Note: the PDK is modified. The flow below ran on ASAP7 with modified .lib files, in which the cells' delays, pin capacitances and power were randomly rescaled. The results are therefore not those of the original ASAP7. The other PDK files (.lef, .gds, wire RC) are unchanged.

[config.mk]
export PLATFORM = asap7
export DESIGN_NAME = chan_arb_mux
export DESIGN_NICKNAME = d
export VERILOG_FILES = /design/src/rtl/chan_arb_mux.sv
export SDC_FILE = /design/constraint.sdc
export NUM_CORES = 1
export LEC_CHECK = 0
export BUFFER_PORTS_ARGS = -buffer_cell BUFx4_ASAP7_75t_R
export CAP_MARGIN = 15
export CORE_MARGIN = 0.75
export CORE_UTILIZATION = 53
export CORNER = WC
export DETAILED_ROUTE_END_ITERATION = 6
export PLACE_DENSITY_LB_ADDON = 0.25
export SLEW_MARGIN = 20
export SYNTH_ARGS = -nofsm -noshare
export SYNTH_HDL_FRONTEND = slang
export SYNTH_SLANG_ARGS = --single-unit
export WC_NLDM_LIB_FILES = /design/modified/asap7sc7p5t_AO_RVT_SS_nldm_211120.lib /design/modified/asap7sc7p5t_INVBUF_RVT_SS_nldm_220122.lib /design/modified/asap7sc7p5t_OA_RVT_SS_nldm_211120.lib /design/modified/asap7sc7p5t_SIMPLE_RVT_SS_nldm_211120.lib /design/modified/asap7sc7p5t_SEQ_RVT_SS_nldm_220123.lib
[constraint.sdc]
# times in ps, capacitances in fF
create_clock -name clk -period 860 [get_ports clk]
set_input_delay 43 -clock clk [delete_from_list [all_inputs] [get_ports clk]]
set_output_delay 43 -clock clk [all_outputs]
set_load 1 [all_outputs]
[src/rtl/chan_arb_mux.sv]
// N-channel arbitrating mux with a registered output stage. A round-robin or fixed-priority
// arbiter picks the source, and an optional burst lock keeps the grant on one channel for up to BURST beats.
module chan_arb_mux #(
    parameter int WIDTH    = 8,
    parameter int NCH      = 2,
    parameter int ARB_MODE = 0,
    parameter int BURST    = 1,
    localparam int CHW     = (NCH > 1) ? $clog2(NCH) : 1
) (
    input  logic                 clk,
    input  logic                 rst_n,
    input  logic [NCH-1:0]       in_valid,
    input  logic [NCH*WIDTH-1:0] in_data,
    output logic [NCH-1:0]       in_ready,
    output logic                 out_valid,
    output logic [WIDTH-1:0]     out_data,
    output logic [CHW-1:0]       out_ch,
    input  logic                 out_ready,
    output logic                 dbg_state
);

    localparam int CNTW = (BURST > 1) ? $clog2(BURST) : 1;

    typedef enum logic {IDLE, LOCKED} state_t;

    state_t           state, state_nxt;
    logic [CHW-1:0]   rr_ptr, rr_nxt;
    logic [CHW-1:0]   lock_ch, lock_nxt;
    logic [CNTW-1:0]  burst_cnt, cnt_nxt;
    logic [CHW-1:0]   grant;
    logic             grant_vld;
    logic             can_load;
    logic             accept;
    logic [WIDTH-1:0] sel_data;
    int               cand;

    assign dbg_state = (state == LOCKED);
    assign can_load  = !out_valid || out_ready;

    // Handshake: a beat moves on a port in any cycle where valid and ready are both high.
    // in_ready never depends on the port's own in_valid beyond arbitration, and sources
    // must hold in_valid independent of in_ready.
    always_comb begin
        grant     = '0;
        grant_vld = 1'b0;
        cand      = 0;
        if (state == LOCKED) begin
            grant     = lock_ch;
            grant_vld = 1'b1;
        end else begin
            // Walk candidates from the lowest search priority upward so the last hit wins.
            for (int k = NCH - 1; k >= 0; k--) begin
                cand = (ARB_MODE == 1) ? k : (int'(rr_ptr) + k) % NCH;
                for (int j = 0; j < NCH; j++) begin
                    if (j == cand && in_valid[j]) begin
                        grant     = CHW'(j);
                        grant_vld = 1'b1;
                    end
                end
            end
        end
    end

    always_comb begin
        in_ready = '0;
        sel_data = '0;
        for (int i = 0; i < NCH; i++) begin
            in_ready[i] = rst_n && grant_vld && can_load && (grant == CHW'(i));
            if (grant == CHW'(i))
                sel_data = in_data[i*WIDTH +: WIDTH];
        end
    end

    assign accept = |(in_ready & in_valid);
    assign rr_nxt = (grant == CHW'(NCH - 1)) ? '0 : grant + 1'b1;

    always_comb begin
        state_nxt = state;
        lock_nxt  = lock_ch;
        cnt_nxt   = burst_cnt;
        case (state)
            IDLE: begin
                if (accept && BURST > 1) begin
                    state_nxt = LOCKED;
                    lock_nxt  = grant;
                    cnt_nxt   = CNTW'(BURST - 1);
                end
            end
            LOCKED: begin
                if (accept) begin
                    cnt_nxt = burst_cnt - 1'b1;
                    if (burst_cnt == CNTW'(1))
                        state_nxt = IDLE;
                end else if (can_load) begin
                    // Locked source went idle while the output could take a beat.
                    state_nxt = IDLE;
                    cnt_nxt   = '0;
                end
            end
            default: state_nxt = IDLE;
        endcase
    end

    always_ff @(posedge clk or negedge rst_n) begin
        if (!rst_n) begin
            state     <= IDLE;
            lock_ch   <= '0;
            burst_cnt <= '0;
        end else begin
            state     <= state_nxt;
            lock_ch   <= lock_nxt;
            burst_cnt <= cnt_nxt;
        end
    end

    always_ff @(posedge clk or negedge rst_n) begin
        if (!rst_n) begin
            out_valid <= 1'b0;
            out_data  <= '0;
            out_ch    <= '0;
            rr_ptr    <= '0;
        end else if (accept) begin
            out_valid <= 1'b1;
            out_data  <= sel_data;
            out_ch    <= grant;
            rr_ptr    <= rr_nxt;
        end else if (out_ready) begin
            out_valid <= 1'b0;
        end
    end

endmodule

[asap7_excerpts/config.mk]
# Excerpt of asap7/config.mk
# The design's config.mk overrides what is set with ?=.
export DONT_USE_CELLS          = *x1p*_ASAP7* *xp*_ASAP7*
export DONT_USE_CELLS          += SDF* ICG*
export PLACE_DENSITY ?= 0.60
export MIN_ROUTING_LAYER       ?= M2
export MIN_CLK_ROUTING_LAYER   ?= M4
export MAX_ROUTING_LAYER       ?= M7
[asap7_excerpts/tech.lef]
# Excerpt of asap7/lef/asap7_tech_1x_201209.lef
LAYER M1
  TYPE ROUTING ;
  DIRECTION VERTICAL ;
  PITCH 0.036 ;
  WIDTH 0.018 ;
END M1
LAYER M2
  TYPE ROUTING ;
  DIRECTION HORIZONTAL ;
  WIDTH 0.018 ;
  PITCH 0.045 0.036 ;
END M2
LAYER M3
  TYPE ROUTING ;
  DIRECTION VERTICAL ;
  PITCH 0.036 ;
  WIDTH 0.018 ;
END M3
LAYER M4
  TYPE ROUTING ;
  DIRECTION HORIZONTAL ;
  PITCH 0.048 ;
  WIDTH 0.024 ;
END M4
LAYER M5
  TYPE ROUTING ;
  DIRECTION VERTICAL ;
  PITCH 0.048 ;
  WIDTH 0.024 ;
END M5
LAYER M6
  TYPE ROUTING ;
  DIRECTION HORIZONTAL ;
  PITCH 0.064 ;
  WIDTH 0.032 ;
END M6
LAYER M7
  TYPE ROUTING ;
  DIRECTION VERTICAL ;
  PITCH 0.064 ;
  WIDTH 0.032 ;
  TYPE ROUTING ;
  DIRECTION VERTICAL ;
END M7
# Excerpt of asap7/lef/asap7sc7p5t_28_R_1x_220121a.lef
SITE asap7sc7p5t
  CLASS CORE ;
  SIZE 0.054 BY 0.270 ;
END asap7sc7p5t
[asap7_excerpts/setRC.tcl]
# Excerpt of asap7/setRC.tcl
# Resistance in kohm and capacitance in fF, per um of wire. Final timing uses extracted values instead.
set_layer_rc -layer M2 -resistance 4.62311E-02 -capacitance 1.84542E-01
set_layer_rc -layer M3 -resistance 3.63251E-02 -capacitance 1.53955E-01
set_layer_rc -layer M4 -resistance 2.03083E-02 -capacitance 1.89434E-01
set_layer_rc -layer M5 -resistance 1.93005E-02 -capacitance 1.71593E-01
set_layer_rc -layer M6 -resistance 1.18619E-02 -capacitance 1.76146E-01
set_layer_rc -layer M7 -resistance 1.25311E-02 -capacitance 1.47030E-01
set_wire_rc -signal -resistance 3.23151E-02 -capacitance 1.73323E-01
set_wire_rc -clock -resistance 5.13971E-02 -capacitance 1.44549E-01
[asap7_excerpts/modified/cells.lib]
/* modified .lib (not the original values) */
/* An excerpt, not the whole library; the values are the modified ones that the flow read. It holds,
   for a selection of cell families, the type with the most total area after synthesis (run 1). Some
   cells of the worst setup path after layout (run 1) are included. Some of that path's arcs have
   their delay table, with only the index points near the path's slews and loads. The other tables
   are samples, cut to their first index points. Units and nominal conditions, the same in each
   file, are given once. Other cells, attributes and tables are omitted. */
/* /design/modified/asap7sc7p5t_AO_RVT_SS_nldm_211120.lib (modified) */
library (asap7sc7p5t_AO_RVT_SS_nldm_211120) {
  delay_model : table_lookup;
  capacitive_load_unit (1,ff);
  leakage_power_unit : "1pW";
  time_unit : "1ps";
  voltage_unit : "1V";
  nom_voltage : 0.63;
  lu_table_template (delay_template_7x7_x1) {
    variable_1 : input_net_transition;
    variable_2 : total_output_net_capacitance;
  }
  cell (AO21x1_ASAP7_75t_R) {
    area : 0.08748;
    leakage_power () {
      value : 1276.46;
    }
    pin (Y) {
      direction : output;
      function : "(A1 * A2) + (B)";
      timing () {
        related_pin : "A1";
        timing_sense : positive_unate;
        timing_type : combinational;
        cell_rise (delay_template_7x7_x1) {
          index_1 ("5, 10");
          index_2 ("0.72, 1.44, 2.88");
          values ( \
            "29.1912, 35.4029, 46.8472", \
            "30.685, 36.9004, 48.343" \
          );
        }
      }
    }
    pin (A1) {
      direction : input;
      capacitance : 0.519651;
    }
    pin (A2) {
      direction : input;
      capacitance : 0.533535;
    }
    pin (B) {
      direction : input;
      capacitance : 0.534432;
    }
  }
}
/* /design/modified/asap7sc7p5t_INVBUF_RVT_SS_nldm_220122.lib (modified) */
library (asap7sc7p5t_INVBUF_RVT_SS_nldm_211120) {
  lu_table_template (delay_template_7x7_x1) {
    variable_1 : input_net_transition;
    variable_2 : total_output_net_capacitance;
  }
  cell (BUFx4_ASAP7_75t_R) {
    area : 0.10206;
    pin (Y) {
      direction : output;
      function : "A";
      timing () {
        related_pin : "A";
        timing_sense : positive_unate;
        timing_type : combinational;
        cell_fall (delay_template_7x7_x1) {
          index_1 ("20, 40, 80");
          index_2 ("2.88, 5.76, 11.52");
          values ( \
            "41.7091, 46.8797, 55.2421", \
            "48.6531, 53.769, 62.1291", \
            "61.5789, 66.7861, 75.1456" \
          );
        }
      }
    }
    pin (A) {
      direction : input;
      capacitance : 0.603434;
    }
  }
  cell (BUFx6f_ASAP7_75t_R) {
    area : 0.1458;
    leakage_power () {
      value : 5827.44;
    }
    pin (Y) {
      direction : output;
      function : "A";
    }
    pin (A) {
      direction : input;
      capacitance : 1.3207;
    }
  }
  cell (INVx1_ASAP7_75t_R) {
    area : 0.04374;
    leakage_power () {
      value : 643.514;
    }
    pin (Y) {
      direction : output;
      function : "!A";
      timing () {
        related_pin : "A";
        timing_sense : negative_unate;
        timing_type : combinational;
        cell_rise (delay_template_7x7_x1) {
          index_1 ("5, 10");
          index_2 ("0.72, 1.44");
          values ( \
            "12.8175, 18.8641", \
            "15.1001, 21.1884" \
          );
        }
      }
    }
    pin (A) {
      direction : input;
      capacitance : 0.567191;
    }
  }
}
/* /design/modified/asap7sc7p5t_OA_RVT_SS_nldm_211120.lib (modified) */
library (asap7sc7p5t_OA_RVT_SS_nldm_211120) {
  lu_table_template (delay_template_7x7_x1) {
    variable_1 : input_net_transition;
    variable_2 : total_output_net_capacitance;
  }
  power_lut_template (power_template_7x7_x1) {
    variable_1 : input_transition_time;
    variable_2 : total_output_net_capacitance;
  }
  cell (OA31x2_ASAP7_75t_R) {
    area : 0.2187;
    leakage_power () {
      value : 1854.7;
    }
    pin (Y) {
      direction : output;
      function : "(A1 * B1) + (A2 * B1) + (A3 * B1)";
      timing () {
        related_pin : "A1";
        timing_sense : positive_unate;
        timing_type : combinational;
        cell_rise (delay_template_7x7_x1) {
          index_1 ("5, 10");
          index_2 ("1.44, 2.88, 5.76");
          values ( \
            "34.4157, 39.9268, 49.2671", \
            "35.6765, 41.2047, 50.5144" \
          );
        }
      }
      internal_power () {
        related_pin : "B1";
        when : "(!A1 * !A2 * A3)";
        rise_power (power_template_7x7_x1) {
          index_1 ("5, 10");
          index_2 ("1.44, 2.88");
          values ( \
            "0.0840714, 0.0870641", \
            "0.0833236, 0.0860893" \
          );
        }
      }
    }
    pin (A1) {
      direction : input;
      capacitance : 0.886842;
    }
    pin (A2) {
      direction : input;
      capacitance : 0.891442;
    }
    pin (A3) {
      direction : input;
      capacitance : 1.08442;
    }
    pin (B1) {
      direction : input;
      capacitance : 0.503451;
    }
  }
}
/* /design/modified/asap7sc7p5t_SIMPLE_RVT_SS_nldm_211120.lib (modified) */
library (asap7sc7p5t_SIMPLE_RVT_SS_nldm_211120) {
  lu_table_template (delay_template_7x7_x1) {
    variable_1 : input_net_transition;
    variable_2 : total_output_net_capacitance;
  }
  power_lut_template (power_template_7x7_x1) {
    variable_1 : input_transition_time;
    variable_2 : total_output_net_capacitance;
  }
  cell (AND2x4_ASAP7_75t_R) {
    area : 0.1458;
    pin (Y) {
      direction : output;
      function : "(A * B)";
      timing () {
        related_pin : "A";
        timing_sense : positive_unate;
        timing_type : combinational;
        cell_fall (delay_template_7x7_x1) {
          index_1 ("80, 160");
          index_2 ("5.76, 11.52");
          values ( \
            "76.3122, 87.0758", \
            "97.7981, 109.145" \
          );
        }
      }
    }
    pin (A) {
      direction : input;
      capacitance : 1.30535;
    }
    pin (B) {
      direction : input;
      capacitance : 1.25338;
    }
  }
  cell (AND3x1_ASAP7_75t_R) {
    area : 0.08748;
    leakage_power () {
      value : 1070.54;
    }
    pin (Y) {
      direction : output;
      function : "(A * B * C)";
      internal_power () {
        related_pin : "C";
        rise_power (power_template_7x7_x1) {
          index_1 ("5, 10, 20");
          index_2 ("0.72, 1.44");
          values ( \
            "0.0831941, 0.0862857", \
            "0.0812087, 0.0842315", \
            "0.078443, 0.0812745" \
          );
        }
      }
    }
    pin (A) {
      direction : input;
      capacitance : 0.751675;
    }
    pin (B) {
      direction : input;
      capacitance : 0.700252;
    }
    pin (C) {
      direction : input;
      capacitance : 0.69917;
    }
  }
  cell (AND3x4_ASAP7_75t_R) {
    area : 0.20412;
    pin (Y) {
      direction : output;
      function : "(A * B * C)";
      timing () {
        related_pin : "A";
        timing_sense : positive_unate;
        timing_type : combinational;
        cell_fall (delay_template_7x7_x1) {
          index_1 ("40, 80");
          index_2 ("2.88, 5.76");
          values ( \
            "63.1233, 69.9776", \
            "80.209, 87.2762" \
          );
        }
      }
    }
    pin (A) {
      direction : input;
      capacitance : 1.27362;
    }
    pin (B) {
      direction : input;
      capacitance : 1.21607;
    }
    pin (C) {
      direction : input;
      capacitance : 1.25972;
    }
  }
  cell (NAND2x1_ASAP7_75t_R) {
    area : 0.08748;
    leakage_power () {
      value : 622.139;
    }
    pin (Y) {
      direction : output;
      function : "(!A) + (!B)";
      timing () {
        related_pin : "A";
        timing_sense : negative_unate;
        timing_type : combinational;
        cell_rise (delay_template_7x7_x1) {
          index_1 ("5, 10");
          index_2 ("0.72, 1.44, 2.88");
          values ( \
            "12.9827, 17.0994, 25.1592", \
            "14.4088, 18.5608, 26.6541" \
          );
        }
      }
    }
    pin (A) {
      direction : input;
      capacitance : 1.19312;
    }
    pin (B) {
      direction : input;
      capacitance : 1.19253;
    }
  }
  cell (NOR2x1_ASAP7_75t_R) {
    area : 0.08748;
    leakage_power () {
      value : 730.366;
    }
    pin (Y) {
      direction : output;
      function : "(!A * !B)";
      timing () {
        related_pin : "A";
        timing_sense : negative_unate;
        timing_type : combinational;
        cell_rise (delay_template_7x7_x1) {
          index_1 ("5, 10, 20");
          index_2 ("0.72, 1.44, 2.88");
          values ( \
            "11.1558, 14.8758, 22.2348", \
            "12.4614, 16.2091, 23.5983", \
            "14.7218, 18.4974, 25.9316" \
          );
        }
      }
    }
    pin (A) {
      direction : input;
      capacitance : 1.19406;
    }
    pin (B) {
      direction : input;
      capacitance : 1.21368;
    }
  }
  cell (OR2x4_ASAP7_75t_R) {
    area : 0.11664;
    leakage_power () {
      value : 2064.13;
    }
    pin (Y) {
      direction : output;
      function : "(A) + (B)";
      timing () {
        related_pin : "A";
        timing_sense : positive_unate;
        timing_type : combinational;
        cell_rise (delay_template_7x7_x1) {
          index_1 ("5, 10");
          index_2 ("2.88, 5.76, 11.52");
          values ( \
            "28.9264, 33.89, 42.4174", \
            "30.4345, 35.3706, 43.9" \
          );
        }
      }
    }
    pin (A) {
      direction : input;
      capacitance : 0.532185;
    }
    pin (B) {
      direction : input;
      capacitance : 0.549552;
    }
  }
  cell (TIEHIx1_ASAP7_75t_R) {
    area : 0.04374;
    leakage_power () {
      value : 0.631971;
    }
    pin (H) {
      direction : output;
      function : "1";
    }
  }
}
/* /design/modified/asap7sc7p5t_SEQ_RVT_SS_nldm_220123.lib (modified) */
library (asap7sc7p5t_SEQ_RVT_SS_nldm_220123) {
  lu_table_template (delay_template_7x7) {
    variable_1 : input_net_transition;
    variable_2 : total_output_net_capacitance;
  }
  power_lut_template (passive_power_template_7x1) {
    variable_1 : input_transition_time;
  }
  cell (DFFASRHQNx1_ASAP7_75t_R) {
    area : 0.37908;
    leakage_power () {
      value : 2362.59;
    }
    pin (QN) {
      direction : output;
      function : "IQN";
      timing () {
        related_pin : "CLK";
        timing_sense : non_unate;
        timing_type : rising_edge;
        cell_fall (delay_template_7x7) {
          index_1 ("20, 40, 80");
          index_2 ("5.76, 11.52, 23.04");
          values ( \
            "120.88, 151.274, 205.36", \
            "127.297, 157.723, 211.792", \
            "137.595, 168.027, 222.047" \
          );
        }
      }
    }
    pin (CLK) {
      direction : input;
      capacitance : 0.525118;
      internal_power () {
        when : "(!D * !RESETN * !SETN * !QN)";
        rise_power (passive_power_template_7x1) {
          index_1 ("5, 10");
          values ( \
            "0.186796, 0.185412" \
          );
        }
      }
    }
    pin (D) {
      direction : input;
      capacitance : 0.638651;
    }
    pin (RESETN) {
      direction : input;
      capacitance : 0.85187;
    }
    pin (SETN) {
      direction : input;
      capacitance : 1.24196;
    }
    ff (IQN,IQNN) {
      clear : "!SETN";
      clocked_on : "CLK";
      next_state : "!D";
      preset : "!RESETN";
    }
  }
}
(results with the modified .lib)
Word level (Yosys, flattened, before mapping)

Cells that the tools add are included.

Divide/modulo/power cells: 0
Eq/ne operators: 1
Muxes and demuxes: 19
$lt $le $gt $ge: 0
$mul: 0
Shift-type cells: 0
Bitwise gates (word level): 3
Reductions and logical operators: 16
$add $sub $neg: 3

Operators with widths:

| kind                | count |
|---|---|
| $logic_not 32->1    | 2 |
| $mux 1              | 18 |
| $logic_and 1x1->1   | 8 |
| $mux 8              | 1 |
| $reduce_bool 2->1   | 2 |
| $add 1x1->1 const B | 2 |
| $and 2x2->2         | 1 |
| $eq 2x2->1 const A  | 1 |
| $reduce_and 2->1    | 1 |
| $reduce_or 2->1     | 1 |
| $and 1x1->1 const A | 1 |
| $logic_not 1->1     | 1 |
| $logic_or 1x1->1    | 1 |
| $not 1->1           | 1 |
| $sub 1x1->1 const B | 1 |

Bits in latches: 0
Register bits: 13
Memory bits (read-only): 0
Output and inout bits: 13
Logic and storage cells: 48
Bits in writable memories: 0
Memories kept: 0
Bits of input ports: 21

Longest topological paths before layout

Gate-level depths: netlist (run 1).

Depth after elaboration: 16
Depth in mapped cells: 4
Gate-level depth less buffers: 3

Least setup slack after synthesis (run 1)

OpenSTA, ideal clock, no wires.

Path type: flip-flop to flip-flop
Start: register state (netlist: dbg_state)
End: register burst_cnt
Clock period less this slack: 323.1 ps
Cell stages (with the launch flop): 5
Data required time: 828.6 ps
Arrival: 291.7 ps
Buffers on the path: 1
Setup time: 31.4 ps
Slack: 536.9 ps
Path through: DFFASRHQNx1 -> AO21x2 -> BUFx6f -> AND3x1 -> OA21x2

Longest elaborated chain between the ends: 8
Elaborated cells on any way between the ends: 12
Those cells by class: 3 x mux; 2 x bitwise; 7 x reduce/logical

RTL lines:

| item                            | line | text |
|---|---|---|
| start: declaration              | 26   | `state_t state, state_nxt;` |
| start signal: assignment        | 110  | `state <= state_nxt;` |
| $mux 1                          | 47   | `if (state == LOCKED) begin` |
| $logic_and 1x1->1 (3 in series) | 68   | `in_ready[i] = rst_n && grant_vld && can_load && (grant == CHW'(i));` |
| $and 2x2->2                     | 74   | `assign accept = \|(in_ready & in_valid);` |
| $reduce_or 2->1                 | 74   |  |
| $reduce_bool 2->1 (no line)     | -    |  |
| $reduce_and 2->1 (no line)      | -    |  |
| end signal: assignment          | 112  | `burst_cnt <= cnt_nxt;` |
| end: declaration                | 29   | `logic [CNTW-1:0] burst_cnt, cnt_nxt;` |

Several ways; a longest one is shown, not always the timed one.
A chain may end at the register's enable or synchronous reset.

Worst setup path after layout (run 1)

Start: register state (netlist: dbg_state)
End: output in_ready[1]

Longest elaborated chain between the ends: 4
Elaborated cells on any way between the ends: 5
Those cells by class: 2 x mux; 3 x reduce/logical

RTL lines:

| item                            | line | text |
|---|---|---|
| $mux 1                          | 47   |  |
| $logic_and 1x1->1 (2 in series) | 68   |  |
| $logic_and 1x1->1 *             | 68   |  |
| end: declaration                | 14   | `output logic [NCH-1:0] in_ready,` |

Mark *: on every way between the ends. The rest lies on a longest branch, timed or not.

The excerpt's cells in the synthesized netlist (run 1)

Cells by type:

| cell type                    | count | total area (um^2) |
|---|---|---|
| DFFASRHQNx1                  | 13    | 4.928 |
| OA31x2                       | 8     | 1.750 |
| AND3x1                       | 9     | 0.787 |
| AO21x1                       | 9     | 0.787 |
| INVx1                        | 11    | 0.481 |
| AND3x4                       | 1     | 0.204 |
| NAND2x1                      | 2     | 0.175 |
| AND2x4                       | 1     | 0.146 |
| BUFx6f                       | 1     | 0.146 |
| OR2x4                        | 1     | 0.117 |
| BUFx4                        | 1     | 0.102 |
| NOR2x1                       | 1     | 0.087 |
| TIEHIx1                      | 1     | 0.044 |
| types not in the excerpt (8) | 19    | 1.997 |
| total                        | 78    | 11.751 |

Cell delays on the worst setup path of the routed design (run 1)

Extracted parasitics: loads include the wires, and delays are computed at the effective capacitance, not at the whole load.

Path type: flip-flop to output port
Launch clock arrival: 59.1 ps

Arc by arc:

| cell type   | timing arc | edges        | input wire delay (ps) | input transition (ps) | fanout | load (fF) | arc delay (ps) | arrival at the output (ps) |
|---|---|---|---|---|---|---|---|---|
| DFFASRHQNx1 | CLK -> QN  | rise -> fall | 0.0                   | 38.1                  | 6      | 5.81      | 126.7          | 185.9 |
| AND2x4      | A -> Y     | fall -> fall | 0.4                   | 82.9                  | 9      | 8.44      | 81.7           | 267.9 |
| AND3x4      | A -> Y     | fall -> fall | 0.9                   | 41.7                  | 3      | 2.63      | 63.1           | 331.9 |
| BUFx4       | A -> Y     | fall -> fall | 0.4                   | 24.9                  | 1      | 1.18      | 40.4           | 372.7 |

Arrival: 372.8 ps
Data required time: 817.0 ps
Slack: 444.2 ps

(results with the modified .lib)
==> results.toml, run 1 <==
[outcome]
status = "complete, no violations"

[route]
dr_wl_m3_microns = 123
route.m4.wl_microns = 29
wirelength_microns = 240
ant_nets = 0
drc = 0
post_drt_wl_per_cell_microns = 1.500
vias_per_cell = 5.825
drtPass1Iterations = 2
vias = 932
drt-initial-drc-count = 14
wl_m2_microns = 72

[cells_and_area]
area_delta_synth_final_pct = 42.31
fin_nets = 148
diodes = 0
seq_area_sq_um = 4.928
fillCellCount = 120
multiInputGateArea_sq_um = 6.051
drive_gt1_share_pct = 50.79

[die]
initial_core_util_pct = 54.49
die_area_sq_um = 38.54
die_x_microns = 6.208
pin_count = 34
die_h_microns = 6.208
coreArea_sq_um = 21.56
fp-row-count = 17

[clocking]
cts.sinks = 13
clkTransAtPathRegs_ps = 38
cts_resized = 0
cts_tree = "built"
cts-root-buf = "BUFx2"
cts_setup_buffers = 0
cts_buffer_depth = 2
cts_max_level = 1
clk_latency_ps = 59
cts_buffers = 3

[pwr]
total_power_uw = 37.10
total_leakage_power_uw = 0.1353
peakVddDrop_mv = 1.158
cellPowerDensity_nw_per_um2 = 2218

[placement]
pre_cts_slack_ps = 504.9
dpl.hpwl_microns = 184.4
port_buffers = 33
place.gp.congestion = 0.5188

[worst_hold_path]
hold_class = "in -> async"

[grt]
grt_max_degree = 16
grt_pass1_vias = 1001
track_usage_pct = 8.859
gr-total-overflow = 0
grt_pass1_wl_microns = 404

[timing]
setup_viol = 0
fin_worst_skew_ps = 4.467
worst_slack_ps = 444.2
finalHoldViolations = 0
whs_ps = 7.116
period_share_pct = 48.35
worstMarginPinSlew_ps = 117.8
tns_ps = 0
relSlewSlack_pct = 63.17
fin_crit_ps = 415.8
max_freq_mhz = 2405
report.final.slew_viol_count = 0
rsz0062_at_grt = "no"

[setup_path]
worstPathArrival_ps = 373
critical_path.endpoint_type = "output port"
r2r_setup_slack_ps = 496
critPathLaunchType = "flip-flop"
critical_path_peak_fanout = 9
worstSetupPathType = "reg -> out"
cp_data_required_time_ps = 817

[synth]
synth_cell_types = 21
synth-seq-cells = 13
synth_area_per_cell_sq_um = 0.1507
synth_warnings = 1
netlist_area_sq_um = 11.75
syn_inst = 78
seq_area_frac_synth_pct = 41.94

[run]
maxCapViolCount = 0
-- power by group --
part,switching [uW],total [uW],internal [uW]
Combinational,7.36,15.5,8.06
Clock,5.14,7.48,2.34
Sequential,0.924,14.1,13.1
-- registers in the layout, summed over array words and instances (netlist names) --
register / cells
out_ch: 1
burst_cnt: 1
out_data: 8
out_valid: 1
dbg_state: 1
rr_ptr: 1
-- logic make-up (layout without fill, tap and decap cells) --
family,Yosys count,count (layout),share of synthesized area (%)
DFF,13,13,41.94
and+or+nand+nor,18,18,15.63
AOI/OAI and AO/OA,33,33,35.86
buffers and inverters,13,49,6.203
other,1,13,0.3722
-- timing repair --
action | 4_1_cts | 5_1_grt
setup endpoints to repair | 0 | 0
hold buffers | 1 | 0
hold endpoints to repair | 13 | 0
-- Yosys cell counts (all sizes together) --
cell type  instances  area [sq um]
AND3              10        0.9914
NAND2              3        0.3208
OA21              11         1.123
TIEHI              1       0.04374
OA211              1        0.1166
AOI21              1        0.1166
OR3                1       0.08748
OA31               8         1.750
OAI21              1        0.1166
OR2                1        0.1166
AO21              11        0.9914
AND2               2        0.2333
BUF                2        0.2479
INV               11        0.4811
NOR2               1       0.08748
DFFASRHQN         13         4.928
-- path summary, 6_finish.rpt --
check	startpoint	to	depth (start not counted)
max	dbg_state	in_ready[1]	3
min	rst_n	out_valid	2
max reg2reg	dbg_state	out_ch	3
min reg2reg	burst_cnt	burst_cnt	2
max in group asynchronous	rst_n	out_data[4]	2
min in group clk	out_ready	dbg_state	3
-- area by class of cell --
type	count	area share [%]
multi-input combinational	51	36.18
sequential	13	29.47
timing repair buffer	34	20.58
tap	34	5.928
tie	13	3.400
inverter	11	2.877
clock buffer	3	1.308
clock inverter	1	0.2616
-- metal layers --
layer / GRT usage [%] / vias to the layer above / part of all wire [%]
M1: - / 355 / -
M6: 0 / 0 / 0
M7: 0 / - / 0
M3: 19.38 / 73 / 51
M4: 2.837 / 26 / 12
M2: 17.03 / 478 / 30
M5: 3.922 / 0 / 5.8
-- worst max-delay path, stage by stage, from the launching register on --
cell	delay, ps
DFFASRHQNx1	127
AND2x4	82
AND3x4	63
BUFx4	40
-- cells in the final DEF (no fill, tap or decap) --
| master | count |
|---|---|
| BUFx4 | 33 |
| AND3x4 | 1 |
| BUFx2 | 4 |
| AOI21x1 | 1 |
| AND2x4 | 1 |
| AO21x2 | 2 |
| DFFASRHQNx1 | 13 |
| AO21x1 | 9 |
| OR2x4 | 1 |
| AND3x1 | 9 |
| OR3x1 | 1 |
| NOR2x1 | 1 |
| AND2x2 | 1 |
| NAND2x1 | 2 |
| OA31x2 | 8 |
| OA211x2 | 1 |
| OA21x2 | 11 |
| OAI21x1 | 1 |
| TIEHIx1 | 13 |
| NAND2x2 | 1 |
| INVx1 | 12 |
-- through the flow --
stage	utilization, %	std cells	area, sq um
floorplan	-	90	12.28
global placement	76.00	155	16.39
detailed placement	76.00	155	16.39
CTS	77.55	160	16.72
global route	77.55	160	16.72
finish	77.55	160	16.72
Power figures use the tool's default switching activity.
==> inputs of run 2 (changes only) <==
CORE_UTILIZATION = 49   (was 53)
clock period = 418 ps   (was 860 ps; I/O delays follow)
(results with the modified .lib)
==> run 2 against run 1 <==
  * Non-clock buffer count increased by 2
  * Clock skew increased by 1.3 ps
  * Worst setup slack got worse by 410 ps
  * Final cell count increased by 1.3%
  * First-iteration DRC count decreased by 64%
  * Register-to-register slack got worse by 400 ps
  * Clock-buffer cell count unchanged
  * Global-route usage decreased by 0.46 points
  * Die area increased by 6.2%
  * Utilization decreased by 1.9 points
  * Via count increased by 2.0%
  * Critical path depth increased by 1
==> results.toml, run 2 (synthesis gave the netlist of run 1 again) <==
[die]
pin_count = 34
die_area_sq_um = 40.92
coreArea_sq_um = 22.31
die_x_microns = 6.397
die_h_microns = 6.397
fp-row-count = 17
initial_core_util_pct = 52.68

[setup_path]
worstSetupPathType = "reg -> out"
critical_path_peak_fanout = 9
critical_path.endpoint_type = "output port"
r2r_setup_slack_ps = 96
slowest_delay_ps = 93
cp_cell_sequence = "BUFx2 -> AND2x4 -> AND3x4 -> BUFx4"
critPathLaunchType = "flip-flop"
cp_data_required_time_ps = 397
cp_slowest_cell = "DFFASRHQNx1"
worstPathArrival_ps = 361

[timing]
fin_crit_ps = 381.6
setup_viol = 0
worst_slack_ps = 36.39
period_share_pct = 91.29
fin_worst_skew_ps = 5.752
finalHoldViolations = 0
relSlewSlack_pct = 64.44
worstMarginPinSlew_ps = 113.8
tns_ps = 0
max_freq_mhz = 2621
rsz0062_at_grt = "no"
report.final.slew_viol_count = 0

[pwr]
switching_share_pct = 36.40
cellPowerDensity_nw_per_um2 = 4534
net-switching-power_uw = 27.84
total_leakage_power_uw = 0.1378
p_int_uw = 48.51
p_comb_share_pct = 41.8
pwr-share-seq_pct = 38.0
peakVddDrop_mv = 2.191
clkPwrFrac_pct = 20.2

[cells_and_area]
final_cell_mix = "33 x BUFx4, 13 x DFFASRHQNx1, 13 x TIEHIx1"
diodes = 0
area_delta_synth_final_pct = 43.55
final_common_cell = "BUFx4"
top_register = "out_data"
fin_area_sq_um = 16.87
fin_nets = 150
largest_reg_flops = 8
drive_gt1_share_pct = 51.56
fillCellCount = 129

[grt]
grt_pass1_wl_microns = 433
gr-total-overflow = 0
grt_pass1_vias = 1022
grt_max_degree = 14
track_usage_pct = 8.399

[route]
wirelength_microns = 254
ant_nets = 0
drc = 0
drt-initial-drc-count = 5
vias = 951
post_drt_wl_per_cell_microns = 1.568
vias_per_cell = 5.870
drtPass1Iterations = 2

[clocking]
clk_latency_ps = 60
clkTransAtPathRegs_ps = 37
cts_buffer_depth = 2
cts-root-buf = "BUFx2"
cts_tree = "built"
cts.sinks = 13
cts_max_level = 1
cts_buffers = 3

[placement]
dpl_cell_area_sq_um = 16.46
place.gp.congestion = 0.5028
port_buffers = 33
dpl.hpwl_microns = 195.9
pre_cts_slack_ps = 100.8

[outcome]
status = "complete, no violations"

[worst_hold_path]
hold_class = "in -> reg"

[run]
maxCapViolCount = 0
[run 2: area by class of cell]
type | count | area (sq um) | area share [%]
Clock buffer | 3 | 0.2187 | 1.296
Clock inverter | 1 | 0.04374 | 0.2593
Inverter | 11 | 0.4811 | 2.852
Multi-Input combinational cell | 51 | 6.051 | 35.87
Sequential cell | 13 | 4.928 | 29.21
Tap cell | 34 | 0.9914 | 5.877
Tie cell | 13 | 0.5686 | 3.371
Timing Repair Buffer | 36 | 3.587 | 21.26
[run 2: power groups by stage]
stage	Clock [uW]	Combinational [uW]	Sequential, uW
after CTS	15.6	32.1	29.1
after detailed placement	0	31.8	29.7
after global placement	0	31.2	29.6
after floorplan	0	19.6	29.4
after global routing	16.9	33.9	29.3
final	15.4	32.0	29.1
[run 2: path summary, 6_finish.rpt]
path / from / endpoint / depth (start not counted)
max in group asynchronous: rst_n / out_data[4] / 3
min reg2reg: rr_ptr / rr_ptr / 1
min: out_ready / dbg_state / 3
max reg2reg: dbg_state / out_data[6] / 4
min in group asynchronous: rst_n / rr_ptr / 3
max: dbg_state / in_ready[1] / 4
[run 2: metal layers]
metal	up-vias	wire length [microns]	track usage, %
M5	0	17	4.153
M1	359	-	-
M2	488	81	16.79
M3	76	129	17.51
M4	28	25	2.572
M7	-	0	0
M6	0	0	0
[run 2: repair_timing]
item	CTS	global route
gates resized for setup	0	0
endpoints found under the hold margin	13	0
hold buffers	2	0
setup buffers	0	0
[run 2: per-stage QoR]
stage	std cells	util [%]	hold WS [ps]	total power, uW
2_1_floorplan	90	-	-5.371	48.98
3_3_place_gp	156	73.79	34.32	60.82
3_5_place_dp	156	73.79	34.69	61.50
4_1_cts	162	75.62	12.74	76.86
5_1_grt	162	75.62	11.80	80.07
6_report	162	75.62	13.43	76.48
[run 2: critical path, delay by kind of cell, from the launching register on]
kind / cells / cell delay (ps)
buffers and inverters: 2 / 87
flip-flops: 1 / 93
AND/OR/NAND/NOR: 2 / 120
==> inputs of run 3 (changes only) <==
CELL_PAD_IN_SITES_DETAIL_PLACEMENT = 0   (was not set)
CELL_PAD_IN_SITES_GLOBAL_PLACEMENT = 1   (was not set)
CORE_UTILIZATION = 38   (was 49)
GPL_ROUTABILITY_DRIVEN = 1   (was not set)
(results with the modified .lib)
==> run 3 against run 2 <==
  * Non-clock buffer count did not move
  * Sequential share of layout area decreased by 0.30 points
  * Routed wire length is 2.4% lower
  * Register-to-register slack got worse by 2 ps
  * Final cell count up 3.7%
  * First-iteration DRC count rose to 3.6 times the previous value
  * Maximum frequency down 0.42%
  * Clock skew shrank 0.70 ps
==> results.toml, run 3 (synthesis gave the netlist of run 1 again) <==
[placement]
place.gp.congestion = 0.4716
port_buffers = 33
dpl.hpwl_microns = 184.1
dp.cells = 162
pre_cts_slack_ps = 99.97
dpl_cell_area_sq_um = 16.64

[route]
post_drt_wl_per_cell_microns = 1.476
drtPass1Iterations = 3
dr_wl_m3_microns = 119
drc = 0
ant_nets = 0
vias = 908
vias_per_cell = 5.405
wirelength_microns = 248
wl_m2_microns = 88
drt-initial-drc-count = 18
route.m4.wl_microns = 20

[setup_path]
r2r_cells = 4
critical_path_peak_fanout = 9
critPathLaunchType = "flip-flop"
worstSetupPathType = "reg -> out"
cp_data_required_time_ps = 397
critical_path.endpoint_type = "output port"
worstPathArrival_ps = 362

[worst_hold_path]
hold_class = "in -> reg"
min_path_cells = 3

[cells_and_area]
top_register = "out_data"
post-route-util_pct = 57.30
area_delta_synth_final_pct = 45.04
seq_area_sq_um = 4.928
final_common_cell = "BUFx4"
drive_gt1_share_pct = 51.56
finalNonFillerCells = 168
fin_nets = 150
fin_area_sq_um = 17.04
fillCellCount = 156
final_cell_mix = "33 x BUFx4, 13 x DFFASRHQNx1, 13 x TIEHIx1"
diodes = 0
multiInputGateArea_sq_um = 6.051
largest_reg_flops = 8

[clocking]
cts_max_level = 1
cts_tree = "built"
clkTransAtPathRegs_ps = 40
clk_latency_ps = 60
cts-root-buf = "BUFx2"
cts.sinks = 13
cts_buffers = 3
cts_buffer_depth = 2
cts_resized = 0

[die]
pin_count = 34
die_h_microns = 7.061
coreArea_sq_um = 29.74
die_area_sq_um = 49.86
die_x_microns = 7.061
initial_core_util_pct = 39.51
fp-row-count = 20

[timing]
fin_crit_ps = 383.2
relSlewSlack_pct = 64.12
worstMarginPinSlew_ps = 114.8
fin_worst_skew_ps = 5.053
report.final.slew_viol_count = 0
tns_ps = 0
period_share_pct = 91.68
worst_slack_ps = 34.77
setup_viol = 0
finalHoldViolations = 0
rsz0062_at_grt = "no"
max_freq_mhz = 2609

[run]
maxCapViolCount = 0

[grt]
grt_pass1_wl_microns = 418
gr-total-overflow = 0
grt_max_degree = 14
grt_pass1_vias = 991
track_usage_pct = 6.795

[pwr]
cellPowerDensity_nw_per_um2 = 4472
peakVddDrop_mv = 2.575
total_leakage_power_uw = 0.1378

[outcome]
status = "complete, no violations"
run 3: cell counts in the layout (fill, tap and decap cells not counted):
Identical to the previous run, type by type.
run 3: path summary, 6_finish.rpt:
path                       startpoint     endpoint  slack (ps)
min in group asynchronous       rst_n  out_data[5]          20
setup / recovery            dbg_state  in_ready[1]          35
hold reg to reg             burst_cnt    burst_cnt          94
setup reg to reg            dbg_state  out_data[4]          93
max in group asynchronous       rst_n  out_data[4]         366
hold / removal              out_ready    dbg_state          11
run 3: report_power, final:
group / switching [uW] / internal, uW
Sequential: 1.86 / 27.0
Combinational: 14.9 / 16.7
Clock: 10.8 / 4.81
Total: 27.6 / 48.5
run 3: final cells by class:
| cell class | count | area share (%) |
|---|---|---|
| clock inverters | 1 | 0.2566 |
| multi-input cells | 51 | 35.50 |
| inverters | 11 | 2.823 |
| repair buffers | 36 | 21.04 |
| clock buffers | 3 | 1.283 |
| flip-flops and latches | 13 | 28.91 |
| well taps | 40 | 6.843 |
| tie cells | 13 | 3.336 |
run 3: worst max-delay path, cell delays in order (launching register included):
cell and delay (ps):
DFFASRHQNx1 93, BUFx2 46, AND2x4 60, AND3x4 62, BUFx4 40
run 3: layer usage:
metal	GRT usage (%)	up-vias	part of all wire, %
M1	-	359	-
M2	13.50	471	35
M3	13.45	54	48
M4	2.773	24	8.1
M5	3.739	0	7.7
M6	0	0	0
M7	0	-	0
run 3: timing repair:
action                    4_1_cts  5_1_grt
setup buffers                   0        0
hold endpoints to repair       13        0
hold buffers                    2        0
run 3: stage by stage:
step | total power (uW) | hold slack (ps)
after floorplan | 48.98 | -5.371
after global placement | 60.99 | 34.40
after detailed placement | 61.31 | 34.73
after CTS | 77.18 | 9.358
after global routing | 80.15 | 9.385
final | 76.23 | 11.44
